### src/rtl/sop_pipe_pkg.sv
// Shared constants and term indexing for the pipelined SOP gate array.
// Default parameter values; term_off locates a product term inside in_data.
package sop_pipe_pkg;
  localparam int DEF_CHANNELS = 2;
  localparam int DEF_TERMS    = 2;
  localparam int DEF_TERM_W   = 3;
  localparam int DEF_CNT_W    = 16;

  function automatic int term_off(
    input int c,
    input int t,
    input int terms,
    input int tw
  );
    return (c * terms + t) * tw;
  endfunction
endpackage

### src/rtl/sop_pipe_stage.sv
// Generic valid/ready register slice.
// Loads whenever empty or drained downstream in the same cycle.
module sop_pipe_stage #(
  parameter int W = 8
) (
  input  logic         clk,
  input  logic         rst,
  input  logic         in_valid,
  output logic         in_ready,
  input  logic [W-1:0] in_data,
  output logic         out_valid,
  input  logic         out_ready,
  output logic [W-1:0] out_data
);
  assign in_ready = !out_valid | out_ready;

  always_ff @(posedge clk or posedge rst) begin
    if (rst) begin
      out_valid <= 1'b0;
      out_data  <= '0;
    end else if (in_ready) begin
      out_valid <= in_valid;
      if (in_valid) out_data <= in_data;
    end
  end
endmodule

### src/rtl/sop_pipe_array.sv
// Pipelined AND-OR / AND-OR-INVERT array with transfer counter.
// Define SOP_TERM_MASK_EN to add a runtime per-term enable mask.
module sop_pipe_array
  import sop_pipe_pkg::*;
#(
  parameter int CHANNELS = DEF_CHANNELS,
  parameter int TERMS    = DEF_TERMS,
  parameter int TERM_W   = DEF_TERM_W,
  parameter int CNT_W    = DEF_CNT_W
) (
  input  logic                         clk,
  input  logic                         rst,
`ifdef SOP_TERM_MASK_EN
  input  logic                         cfg_we,
  input  logic [CHANNELS*TERMS-1:0]    cfg_mask,
`endif
  input  logic                         in_valid,
  output logic                         in_ready,
  input  logic [CHANNELS*TERMS*TERM_W-1:0] in_data,
  input  logic [CHANNELS-1:0]          in_inv,
  output logic                         out_valid,
  input  logic                         out_ready,
  output logic [CHANNELS-1:0]          out_y,
  output logic [CNT_W-1:0]             xfer_cnt
);
  localparam int NT  = CHANNELS * TERMS;
  localparam int S1W = NT + CHANNELS;

  logic [NT-1:0]       mask;
  logic [NT-1:0]       terms;
  logic [NT-1:0]       s1_terms;
  logic [CHANNELS-1:0] s1_inv;
  logic [S1W-1:0]      s1_q;
  logic                s1_valid;
  logic                s2_ready;
  logic [CHANNELS-1:0] sop;

`ifdef SOP_TERM_MASK_EN
  logic [NT-1:0] mask_q;

  // Accepting beat sees the old mask; update lands on the edge.
  always_ff @(posedge clk or posedge rst) begin
    if (rst) mask_q <= '1;
    else if (cfg_we) mask_q <= cfg_mask;
  end

  assign mask = mask_q;
`else
  assign mask = '1;
`endif

  for (genvar c = 0; c < CHANNELS; c++) begin : g_ch
    for (genvar t = 0; t < TERMS; t++) begin : g_t
      localparam int OFF = term_off(c, t, TERMS, TERM_W);
      assign terms[c*TERMS+t] =
        (&in_data[OFF +: TERM_W]) & mask[c*TERMS+t];
    end
  end

  sop_pipe_stage #(.W(S1W)) u_s1 (
    .clk       (clk),
    .rst       (rst),
    .in_valid  (in_valid),
    .in_ready  (in_ready),
    .in_data   ({in_inv, terms}),
    .out_valid (s1_valid),
    .out_ready (s2_ready),
    .out_data  (s1_q)
  );

  assign s1_terms = s1_q[NT-1:0];
  assign s1_inv   = s1_q[S1W-1:NT];

  for (genvar c = 0; c < CHANNELS; c++) begin : g_or
    assign sop[c] = (|s1_terms[c*TERMS +: TERMS]) ^ s1_inv[c];
  end

  sop_pipe_stage #(.W(CHANNELS)) u_s2 (
    .clk       (clk),
    .rst       (rst),
    .in_valid  (s1_valid),
    .in_ready  (s2_ready),
    .in_data   (sop),
    .out_valid (out_valid),
    .out_ready (out_ready),
    .out_data  (out_y)
  );

  always_ff @(posedge clk or posedge rst) begin
    if (rst) xfer_cnt <= '0;
    else if (out_valid && out_ready) xfer_cnt <= xfer_cnt + 1'b1;
  end
endmodule

### config.mk
export PLATFORM = asap7
export DESIGN_NAME = sop_pipe_array
export DESIGN_NICKNAME = d
export VERILOG_FILES = /design/src/rtl/sop_pipe_pkg.sv /design/src/rtl/sop_pipe_stage.sv /design/src/rtl/sop_pipe_array.sv
export SDC_FILE = /design/constraint.sdc
export NUM_CORES = 1
export LEC_CHECK = 0
export ABC_AREA = 1
export BUFFER_PORTS_ARGS = -buffer_cell BUFx2_ASAP7_75t_R
export CAP_MARGIN = 20
export CORE_MARGIN = 1
export CORE_UTILIZATION = 49
export CORNER = BC
export CTS_CLUSTER_SIZE = 20
export DETAILED_ROUTE_END_ITERATION = 7
export GPL_TIMING_DRIVEN = 0
export HOLD_SLACK_MARGIN = 6.0
export PLACE_DENSITY = 0.77
export SLEW_MARGIN = 10
export SYNTH_ARGS = -nofsm -noshare
export SYNTH_HDL_FRONTEND = slang
export SYNTH_SLANG_ARGS = --single-unit
### constraint.sdc
# times in ps, capacitances in fF
create_clock -name clk -period 150 [get_ports clk]
set_clock_uncertainty 15 [all_clocks]
set_input_delay 45 -clock clk [delete_from_list [all_inputs] [get_ports clk]]
set_output_delay 45 -clock clk [all_outputs]
set_load 2 [all_outputs]
---- Word-level counts from Yosys, hierarchy flattened ----
Index checks and enable logic that the tools add are counted.
operators by class
  divide/modulo/power cells ............... 0
  reductions and logical operators ........ 11
  mux-type cells .......................... 0
  shift-type cells ........................ 0
  $add $sub $neg .......................... 1
  eq/ne operators ......................... 0
  magnitude comparators ................... 0
  multiply operators ...................... 0
  bitwise operators ....................... 4
operators by type and width
  cell                     number
  $add A16 B1 Y16 const B  1
  $reduce_and A3 Y1        4
  $reduce_and A2 Y1        2
  $reduce_or A2 Y1         2
  $logic_not A1 Y1         2
  $or A1 B1 Y1             2
  $xor A1 B1 Y1            2
  $logic_and A1 B1 Y1      1
storage, ports and cells
  latch bits .............................. 0
  output and inout port bits .............. 20
  register bits ........................... 26
  input port bits ......................... 18
  RAM bits ................................ 0
  memory bits (read-only) ................. 0
  memories kept ........................... 0

---- Longest topological paths before layout ----
Gate-level depths: netlist of run 1.
  depth after elaboration ................. 4
  gate-level depth with buffers ........... 6
  mapped depth without buffers ............ 6

---- Hierarchy ----
A second synthesis of run 1 with hierarchy kept.
second synthesis, totals
  cells, all modules ...................... 165
  area total of the unflattened synthesis .. 22.730 µm²
by module, submodules not included
  module                  seq. area each (µm²)  cells an instance  area each (µm²)  times used
  sop_pipe_array          6.065                 105                15.061           1
  sop_pipe_stage at u_s1  2.654                 40                 5.161            1
  sop_pipe_stage at u_s2  1.137                 20                 2.508            1

---- Worst setup path before layout of run 1 ----
Ideal clock, no wire load.
  path type ............................... register to register
  start ................................... register xfer_cnt[2]
  end ..................................... register xfer_cnt[10]
  cell stages (with the launch flop) ...... 6
  library setup time ...................... 15.2 ps
  data arrival time ....................... 130.7 ps
  buffers on the path ..................... 0
  clock period less this slack ............ 160.9 ps
  slack ................................... -10.9 ps
  cell sequence ........................... DFFASRHQNx1 > NOR2x1 > NAND2x2 > NOR3x2 > NAND2x1 > XOR2x1
between the ends
  word-level cells in the longest chain between the ends .. 1
ends and longest elaborated chain
  item                    line                  source
  from (decl)             sop_pipe_array.sv:24  output logic [CNT_W-1:0] xfer_cnt
  from (signal assigned)  sop_pipe_array.sv:91  else if (out_valid && out_ready) xfer_cnt <= xfer_cnt + 1'b1;
  $add A16 B1 Y16         sop_pipe_array.sv:91
No other way between the ends.
A chain may end at the register's enable or synchronous reset.

---- Worst setup path after layout of run 1 ----
  start ................................... register u_s2.out_valid
  end ..................................... output in_ready
between the ends
  word-level cells in the longest chain between the ends .. 3
ends and longest elaborated chain
  item                       line                  source
  from (decl)                sop_pipe_stage.sv:11  output logic out_valid,
  from (signal assigned)     sop_pipe_stage.sv:22  out_valid <= in_valid;
  $logic_not A1 Y1           sop_pipe_stage.sv:15  assign in_ready = !out_valid | out_ready;
  $or A1 B1 Y1 (2 in a row)  sop_pipe_stage.sv:15
  to (decl)                  sop_pipe_array.sv:18  output logic in_ready,
No other way between the ends.

==> impl_metrics.csv, run 1 <==
group,metric,value,unit
floorplan,coreArea,42.34,µm²
drt,drt-m2-wl,129,µm
synthesis,synth_top_area_share,46.30,%
synthesis,synthTopCellsByArea,"DFFASRHQNx1 46%, NOR2x1 9.0%, XOR2x1 7.4%",
pwr,combPwrFrac,61.4,%
place,hpwlAfterDp,247.4,µm
timing,fmax,5120,MHz
global_routing,grt-ovfl-total,0,
place,gp_congestion,0.4945,
pwr,p_leak,0.01853,µW
global_routing,grt_pass1_vias,1490,
cells_and_area,fin_nets,266,
setup_path,rr_worst_depth,9,
min_path,hp-start,"out_ready",
pwr,power.internal,769.7,µW
setup_path,rr_startpoint,"u_s2.out_valid",
clock_tree,cts_root_buf,"BUFx2",
synthesis,syn-cell-area,21.29,µm²
synthesis,netlist_top_cells_count,"26 x DFFASRHQNx1, 26 x INVx1, 22 x NOR2x1, 12 x NAND2x1",
outcome,violations,"setup timing",
timing,tns,-936.9,ps
floorplan,start_util,50.28,%
pwr,net-switching-power,487.6,µW
drt,drt-total-wl,364,µm
min_path,hold_class,"in2reg",
cells_and_area,num-fill-cells,219,
clock_tree,clk_pin_slew,30,ps
clock_tree,cts-buffers-inserted,3,
drt,wl_m4,25,µm
cells_and_area,fin_area,31.01,µm²
drt,vias_per_cell,5.003,
cells_and_area,fin_util,73.24,%
floorplan,row_count,24,
cells_and_area,syn_to_final_growth,45.68,%
min_path,whs_endpoint,"u_s2.out_valid",
setup_path,crit_fanout,2,
timing,rsz0062_at_grt,"yes",
setup_path,rrSetupSlack,-43,ps
outcome,status,"finished with violations",
drt,avgRoutedWirePerCell,1.238,µm
drt,routed-via-count,1471,
synthesis,ys.flop_type,"DFFASRHQNx1",
floorplan,die_y,8.591,µm
floorplan,io_pins,38,
timing,finalWorstSetupSlack,-45.30,ps
pwr,total_power,1257,µW
clock_tree,cts_max_level,1,
synthesis,syn_inst,144,
timing,hold_viol,0,
timing,slew_violations,0,
setup_path,endpoint_kind,"output port",
global_routing,track_usage,6.388,%
pwr,powerDensity,40550,nW/µm²
setup_path,cp-start-kind,"register",
place,placed_area,26.56,µm²
pwr,peakVddDrop,0.008939,V
timing,max_slew.worst_pin.slew,159.9,ps
pwr,p_sw_share,38.78,%
job,drv_cap,0,
drt,ant_nets,0,
global_routing,gr-usage-m4,2.139,%
drt,wl_m3,190,µm
global_routing,grtUsagem2,11.95,%
synthesis,yosysWarnings,1,
setup_path,cp.arrival,135,ps
min_path,hold_depth,3,
synthesis,syn_area_per_cell,0.1478,µm²
global_routing,grt_pass1_wl,615,µm
synthesis,ys_ff_latch,26,
global_routing,grt_max_degree,27,
timing,setup_viol,44,
synthesis,synth_cell_types,20,
timing,fin_crit_sh,130.2,%
synthesis,yosysTopAreaCell,"DFFASRHQNx1",
clock_tree,clock_sinks,26,
pwr,p_seq_share,30.6,%
cells_and_area,final_cells,294,
synthesis,ys_async_sr_fraction,100.0,%
clock_tree,clk_latency,36,ps
floorplan,fp.dieW,8.591,µm
floorplan,die_area,73.81,µm²
place,place_inst,254,
clock_tree,clk_path_buf_depth,2,
setup_path,crit_required,90,ps
setup_path,timing.rr.end,"u_s1.out_data[0]",
synthesis,ys_seq_area_share,46.30,%
timing,finalCriticalPeriod,195.3,ps
drt,drt_first_pass_iters,3,
setup_path,crit_type,"reg2out",
pwr,p_clk_share,8.0,%
global_routing,busiest_layer,"M3",
drt,dr.first_iter.drc_count,17,
global_routing,m3_usage,14.05,%
clock_tree,cts_tree,"built",
cells_and_area,drive_above_1_share,50.41,%
cells_and_area,antenna_cells,0,
place,io_buffers,37,
timing,relSlewSlack,50.03,%
drt,drc,0,
## kinds of logic after synthesis
| logic type | share of synthesized area, % |
|---|---|
| AOI/OAI and AO/OA | 6.096 |
| xor gates and xnor gates | 11.92 |
| buffers and inverters | 7.397 |
| DFF | 46.30 |
| and+or+nand+nor | 28.08 |
| other | 0.2055 |
## cell usage in the layout (no fill, tap or decap), drive strengths merged
master and n:
OA21 1, BUF 78, NAND2 16, INV 30
TIEHI 26, NOR3 1, NOR2 28, XOR2 15
NAND3 2, AO21 13, DFFASRHQN 26, AND3 5
AND2 5
## metal layers
metal / part of all wire, % / up-vias
M5: 4.9 / 0
M1: - / 585
M2: 35 / 789
M4: 6.9 / 23
M7: 0 / -
M3: 52 / 74
M6: 0 / 0
## per-stage QoR
step           worst slack (ps)  hold WS, ps
6_report                 -45.30        11.34
5_1_grt                  -48.89        10.53
4_1_cts                  -43.74        10.91
3_5_place_dp             -28.53        27.50
3_3_place_gp             -27.82        26.40
2_1_floorplan            -8.287        25.11
## registers in the layout, summed over array words and instances, names as in the netlist
name            flops
u_s1.out_data       6
u_s1.out_valid      1
u_s2.out_data       2
u_s2.out_valid      1
xfer_cnt           16
## how the worst max path moves through the flow
stage	startpoint	endpoint	cells after the start
floorplan	xfer_cnt[2]	xfer_cnt[10]	5
global placement	out_ready	xfer_cnt[10]	7
detailed placement	out_ready	xfer_cnt[10]	7
CTS	u_s2.out_valid	in_ready	4
global route	u_s2.out_valid	in_ready	4
finish	u_s2.out_valid	in_ready	4
## power by group through the flow
stage	combinational [µW]	sequential [µW]	clock [µW]
floorplan	397	428	0
detailed placement	497	437	0
finish	772	385	101
global placement	494	437	0
global route	799	390	107
CTS	749	385	103
## worst max-delay path, stage by stage, from the launching register on
cell	delay, ps
DFFASRHQNx1	50
NOR2x1	15
AND2x4	17
INVx3	5
BUFx6f	11
## final cells by class
class | count | area, µm² | area share (%)
Buffer | 1 | 0.1458 | 0.4701
Clock buffer | 3 | 0.2187 | 0.7052
Inverter | 30 | 1.516 | 4.890
Multi-Input combinational cell | 86 | 10.35 | 33.38
Sequential cell | 26 | 9.856 | 31.78
Tap cell | 48 | 1.400 | 4.513
Tie cell | 26 | 1.137 | 3.667
Timing Repair Buffer | 74 | 6.386 | 20.59
## repair_timing
| action | CTS | global route |
|---|---|---|
| hold endpoints to repair | 3 | 0 |
| cloned | 1 | 0 |
| setup endpoints to repair | 40 | 44 |
| pin swaps | 17 | 12 |
| resized for setup | 32 | 5 |
| hold buffers | 3 | 0 |
| setup buffers | 31 | 3 |
No activity file was read; power rests on OpenSTA's default activity.
==> inputs of run 2 (changes only) <==
--- a/config.mk
+++ b/config.mk
@@ -5,17 +5,17 @@
 export SDC_FILE = /design/constraint.sdc
 export NUM_CORES = 1
 export LEC_CHECK = 0
-export ABC_AREA = 1
 export BUFFER_PORTS_ARGS = -buffer_cell BUFx2_ASAP7_75t_R
 export CAP_MARGIN = 20
 export CORE_MARGIN = 1
-export CORE_UTILIZATION = 49
+export CORE_UTILIZATION = 47
 export CORNER = BC
 export CTS_CLUSTER_SIZE = 20
 export DETAILED_ROUTE_END_ITERATION = 7
 export GPL_TIMING_DRIVEN = 0
 export HOLD_SLACK_MARGIN = 6.0
-export PLACE_DENSITY = 0.77
+export PLACE_DENSITY = 0.76
+export SKIP_LAST_GASP = 1
 export SLEW_MARGIN = 10
 export SYNTH_ARGS = -nofsm -noshare
 export SYNTH_HDL_FRONTEND = slang
==> impl_metrics.csv, run 2 <==
group,metric,value,unit
outcome,status,"finished with violations",
outcome,violations,"setup timing",
timing,slew_violations,0,
clock_tree,clk_pin_slew,31,ps
floorplan,coreArea,36.89,µm²
setup_path,crit_required,161,ps
global_routing,grt_max_degree,27,
clock_tree,cts_tree,"built",
setup_path,crit_path_max_incr_delay,54,ps
cells_and_area,antenna_cells,0,
cells_and_area,mostFrequentLayoutCells,"52 x BUFx3, 27 x BUFx2, 26 x DFFASRHQNx1, 26 x TIEHIx1, 21 x INVx1",
synthesis,ys.flop_type,"DFFASRHQNx1",
setup_path,cp-start-kind,"register",
synthesis,ys_ff_latch,26,
setup_path,worstPathCellList,"OR2x2 > OR5x1 > BUFx6f > OR5x1 > XNOR2x1",
timing,relSlewSlack,49.60,%
synthesis,yosysWarnings,1,
cells_and_area,top_regs,"xfer_cnt: 16 flops, u_s1.out_data: 6 flops, u_s2.out_data: 2 flops",
setup_path,crit_fanout,5,
timing,finalWorstSetupSlack,-55.26,ps
pwr,powerDensity,37260,nW/µm²
drt,dr.first_iter.drc_count,15,
setup_path,critPathTopFamily,"simple AND/OR/NAND/NOR gates",
setup_path,crit_top_cell,"OR5x1",
synthesis,synth_cell_types,21,
timing,fmax,4872,MHz
job,drv_cap,0,
setup_path,cp.arrival,217,ps
setup_path,crit_type,"reg2reg",
floorplan,start_util,49.76,%
synthesis,ys_seq_area_share,53.69,%
cells_and_area,largest_reg_flops,16,
global_routing,track_usage,6.981,%
synthesis,synthTopCellsByArea,"DFFASRHQNx1 54%, INVx1 6.2%, XNOR2x2 6.1%",
floorplan,die_area,68.05,µm²
floorplan,io_pins,38,
global_routing,grt_pass1_vias,1415,
timing,finalCriticalPeriod,205.3,ps
synthesis,synth_top_area_share,53.69,%
cells_and_area,seqCellArea,9.856,µm²
pwr,total_power,1030,µW
floorplan,fp.dieW,8.249,µm
floorplan,die_y,8.249,µm
place,gp_congestion,0.5292,
place,hpwlAfterDp,246.6,µm
drt,drt-total-wl,364,µm
drt,routed-via-count,1431,
place,placed_area,23.56,µm²
global_routing,grt_pass1_wl,611,µm
pwr,p_leak,0.01493,µW
setup_path,critPathSlowestCell,"DFFASRHQNx1",
synthesis,syn_area_per_cell,0.1556,µm²
drt,ant_nets,0,
drt,drc,0,
clock_tree,cts_root_buf,"BUFx2",
synthesis,syn_inst,118,
timing,hold_viol,0,
pwr,peakVddDrop,0.01163,V
global_routing,grt-ovfl-total,0,
cells_and_area,syn_to_final_growth,50.52,%
clock_tree,clock_sinks,26,
place,place_ws,-65.64,ps
timing,setup_viol,42,
timing,max_slew.worst_pin.slew,161.3,ps
timing,fin_crit_sh,136.8,%
setup_path,endpoint_kind,"register",
cells_and_area,final_common_cell,"BUFx3",
synthesis,ys_async_sr_fraction,100.0,%
synthesis,netlist_top_cells_count,"26 x DFFASRHQNx1, 26 x INVx1, 7 x XNOR2x2, 6 x OAI21x1",
cells_and_area,top_register,"xfer_cnt",
cells_and_area,drive_above_1_share,49.55,%
clock_tree,clk_path_buf_depth,2,
synthesis,yosysTopAreaCell,"DFFASRHQNx1",
clock_tree,cts-buffers-inserted,3,
cells_and_area,num-fill-cells,183,
setup_path,cp.buffers_inverters,1,
cells_and_area,multi_input_area,7.159,µm²
drt,drt_first_pass_iters,4,
min_path,hold_class,"in2reg",
drt,vias_per_cell,5.380,
cells_and_area,fin_area,27.63,µm²
timing,rsz0062_at_grt,"yes",
place,io_buffers,37,
clock_tree,clk_latency,37,ps
floorplan,row_count,22,
synthesis,syn-cell-area,18.36,µm²
clock_tree,cts_max_level,1,
cells_and_area,fin_nets,241,
drt,avgRoutedWirePerCell,1.368,µm
==> run 2: changes by cell type after synthesis, moves of 4 or more <==
cell / before / now
AO21x2: 4 / 0
OR5x1: 0 / 4
OAI21x1: 0 / 6
AO21x1: 9 / 5
XOR2x2: 6 / 0
OR3x1: 0 / 5
NAND2x1: 12 / 4
NOR2x2: 6 / 0
NOR2x1: 22 / 0
AND4x1: 0 / 4
XNOR2x2: 0 / 7
NAND2x2: 4 / 0
XNOR2x1: 0 / 5
XOR2x1: 9 / 0
==> run 2: layer usage <==
metal / routed length, µm / track usage (%)
M5: 13 / 2.448
M6: 0 / 0
M3: 190 / 14.40
M2: 122 / 14.26
M4: 37 / 3.071
M7: 0 / 0
==> run 2: what timing repair did <==
item	in CTS	in global routing
setup endpoints to repair	40	41
cloned	1	0
hold endpoints to repair	4	0
setup buffers	27	8
hold buffers	4	0
resized for setup	23	5
pin swaps	7	6
==> run 2: worst paths after layout <==
check / startpoint / end / slack, ps / cells past startpoint
setup reg to reg: u_s2.out_valid / xfer_cnt[13] / -55 / 5
setup / recovery: u_s2.out_valid / xfer_cnt[13] / -55 / 5
hold / removal: out_ready / u_s2.out_valid / 10 / 3
min in group asynchronous: rst / xfer_cnt[6] / 27 / 2
hold reg to reg: u_s1.out_valid / u_s2.out_valid / 35 / 2
max in group asynchronous: rst / u_s1.out_data[2] / 64 / 2
==> run 2: kinds of logic after synthesis <==
group	share of synthesized area (%)
AOI/OAI and AO/OA	10.33
and+or+nand+nor	17.08
DFF	53.69
buffers and inverters	7.784
other	0.2383
xor gates and xnor gates	10.88
==> run 2: layout make-up <==
| cell class | instances | area share [%] |
|---|---|---|
| flip-flops and latches | 26 | 35.67 |
| multi-input cells | 62 | 25.91 |
| repair buffers | 76 | 23.06 |
| well taps | 44 | 4.644 |
| inverters | 26 | 4.380 |
| tie cells | 26 | 4.116 |
| clock buffers | 4 | 1.425 |
| plain buffers | 2 | 0.7916 |
==> run 2: where the power goes <==
part	internal (µW)	total, µW	switching (µW)
Clock	57.5	133	75.7
Combinational	311	521	210
Sequential	321	375	54.2
==> run 2: worst reg2reg max path, stage delays in order, from the launching register on <==
cell and delay, ps:
DFFASRHQNx1 54, OR2x2 22, OR5x1 39, BUFx6f 20, OR5x1 35, XNOR2x1 11
==> run 2: metrics by stage <==
stage	std cells	hold WS [ps]	setup TNS (ps)	utilization (%)
floorplan	143	24.23	-478.8	-
global placement	224	25.23	-795.3	63.87
detailed placement	224	26.48	-795.7	63.87
CTS	259	10.03	-1164	73.08
global route	266	9.162	-1364	74.90
finish	266	10.47	-1195	74.90
==> inputs of run 3 (changes only) <==
--- a/config.mk
+++ b/config.mk
@@ -8,15 +8,16 @@
 export BUFFER_PORTS_ARGS = -buffer_cell BUFx2_ASAP7_75t_R
 export CAP_MARGIN = 20
 export CORE_MARGIN = 1
-export CORE_UTILIZATION = 47
+export CORE_UTILIZATION = 49
 export CORNER = BC
+export CTS_BUF_LIST = BUFx4_ASAP7_75t_R BUFx8_ASAP7_75t_R
 export CTS_CLUSTER_SIZE = 20
 export DETAILED_ROUTE_END_ITERATION = 7
 export GPL_TIMING_DRIVEN = 0
 export HOLD_SLACK_MARGIN = 6.0
-export PLACE_DENSITY = 0.76
+export PLACE_DENSITY = 0.79
 export SKIP_LAST_GASP = 1
-export SLEW_MARGIN = 10
+export SLEW_MARGIN = 20
 export SYNTH_ARGS = -nofsm -noshare
 export SYNTH_HDL_FRONTEND = slang
 export SYNTH_SLANG_ARGS = --single-unit
==> impl_metrics.csv, run 3 (synthesized netlist as in run 2, its figures left out) <==
group,metric,value,unit
outcome,status,"finished with violations",
outcome,violations,"setup timing",
place,place_ws,-65.27,ps
global_routing,grt-ovfl-total,0,
floorplan,io_pins,38,
setup_path,timing.rr.end,"xfer_cnt[15]",
floorplan,die_area,65.93,µm²
floorplan,fp.dieW,8.120,µm
setup_path,crit_top_cell,"OR5x1",
global_routing,track_usage,6.908,%
place,hpwlAfterDp,252.2,µm
drt,drt-m2-wl,119,µm
pwr,p_leak,0.01489,µW
place,place_inst,224,
clock_tree,clk_latency,40,ps
floorplan,start_util,51.10,%
cells_and_area,largest_reg_flops,16,
timing,max_slew.worst_pin.slew,161.1,ps
cells_and_area,seqCellArea,9.856,µm²
global_routing,grt_pass1_wl,597,µm
floorplan,die_y,8.120,µm
cells_and_area,fin_area,27.53,µm²
drt,drt_first_pass_iters,2,
setup_path,rr_startpoint,"u_s2.out_valid",
pwr,powerDensity,36720,nW/µm²
global_routing,grt_pass1_vias,1412,
timing,slew_violations,0,
timing,hold_viol,0,
drt,vias_per_cell,5.250,
timing,fmax,5088,MHz
cells_and_area,final_cells,264,
min_path,hp-start,"out_ready",
min_path,hold_class,"in2reg",
drt,dr.first_iter.drc_count,32,
clock_tree,clock_sinks,26,
drt,wl_m3,198,µm
timing,setup_viol,42,
cells_and_area,num-fill-cells,177,
cells_and_area,fin_util,76.62,%
setup_path,rrSetupSlack,-47,ps
place,gp_congestion,0.5081,
cells_and_area,mostFrequentLayoutCells,"51 x BUFx3, 26 x DFFASRHQNx1, 26 x TIEHIx1",
cells_and_area,multi_input_area,7.144,µm²
clock_tree,clk_pin_slew,19,ps
job,drv_cap,0,
setup_path,crit_type,"reg2reg",
drt,ant_nets,0,
drt,wl_m4,38,µm
clock_tree,clk_path_buf_depth,2,
timing,rsz0062_at_grt,"yes",
global_routing,grt_max_degree,27,
drt,avgRoutedWirePerCell,1.386,µm
drt,routed-via-count,1386,
setup_path,crit_required,162,ps
setup_path,critPathSlowestCell,"DFFASRHQNx1",
pwr,peakVddDrop,0.01470,V
drt,drt-total-wl,366,µm
setup_path,endpoint_kind,"register",
setup_path,cp.arrival,209,ps
clock_tree,cts-buffers-inserted,3,
cells_and_area,syn_to_final_growth,49.96,%
cells_and_area,top_regs,"xfer_cnt: 16 flops, u_s1.out_data: 6 flops, u_s2.out_data: 2 flops",
setup_path,worstPathCellList,"OR2x2 > OR5x1 > BUFx6f > OR5x1 > XNOR2x1",
cells_and_area,antenna_cells,0,
setup_path,rr_worst_depth,5,
timing,fin_crit_sh,131.0,%
clock_tree,cts_tree,"built",
place,io_buffers,37,
timing,tns,-1073,ps
cells_and_area,fin_nets,240,
drt,drc,0,
clock_tree,cts_max_level,1,
timing,finalWorstSetupSlack,-46.55,ps
min_path,hold_depth,3,
floorplan,coreArea,35.93,µm²
floorplan,row_count,22,
timing,relSlewSlack,49.64,%
setup_path,crit_fanout,7,
cells_and_area,top_register,"xfer_cnt",
setup_path,cp-start-kind,"register",
cells_and_area,drive_above_1_share,48.64,%
timing,finalCriticalPeriod,196.6,ps
setup_path,crit_path_max_incr_delay,48,ps
cells_and_area,final_common_cell,"BUFx3",
min_path,whs_endpoint,"u_s2.out_valid",
place,placed_area,23.56,µm²
clock_tree,cts_root_buf,"BUFx4",
## run 3: how the worst max path moves through the flow
stage	start	to	slack [ps]	cells after the start
3_5_place_dp	out_ready	xfer_cnt[13]	-65	6
3_3_place_gp	out_ready	xfer_cnt[13]	-63	6
2_1_floorplan	u_s2.out_valid	xfer_cnt[13]	-47	5
5_1_grt	u_s2.out_valid	xfer_cnt[15]	-49	5
4_1_cts	u_s2.out_valid	xfer_cnt[15]	-49	5
6_report	u_s2.out_valid	xfer_cnt[15]	-47	5
## run 3: repair_timing
action                     in CTS  in global routing
hold buffers                    4                  0
pin swaps                       8                  5
hold endpoints to repair        4                  0
setup endpoints to repair      40                 42
resized for setup              24                  3
setup buffers                  24                 12
## run 3: per-stage QoR
stage / hold slack (ps) / total power [µW]
finish: 8.283 / 1011
global route: 8.677 / 1042
CTS: 9.178 / 973.7
detailed placement: 26.36 / 735.9
global placement: 25.00 / 728.2
floorplan: 24.23 / 634.1
## run 3: worst max-delay path: cells and delay by family, from the launching register on
family / cells / cell delay, ps
AND/OR/NAND/NOR: 3 / 90
flip-flops: 1 / 48
buffers and inverters: 1 / 19
XOR/XNOR: 1 / 10
## run 3: layer usage
| layer | part of all wire, % | global-route usage (%) | vias up |
|---|---|---|---|
| M6 | 0 | 0 | 0 |
| M4 | 10 | 3.371 | 15 |
| M2 | 33 | 13.77 | 736 |
| M1 | - | - | 549 |
| M7 | 0 | 0 | - |
| M5 | 2.7 | 1.900 | 0 |
| M3 | 54 | 14.68 | 86 |
## run 3: final cells by class
class | count | share of cell area (%)
inverters | 26 | 4.449
plain buffers | 2 | 0.7945
repair buffers | 75 | 23.09
well taps | 44 | 4.661
tie cells | 26 | 4.131
flip-flops and latches | 26 | 35.81
multi-input cells | 62 | 25.95
clock buffers | 3 | 1.112
## run 3: report_power, final
group | switching (µW) | internal, µW | total (µW)
sequential | 55.7 | 321 | 377
clock | 73.9 | 48.7 | 123
combinational | 207 | 305 | 511
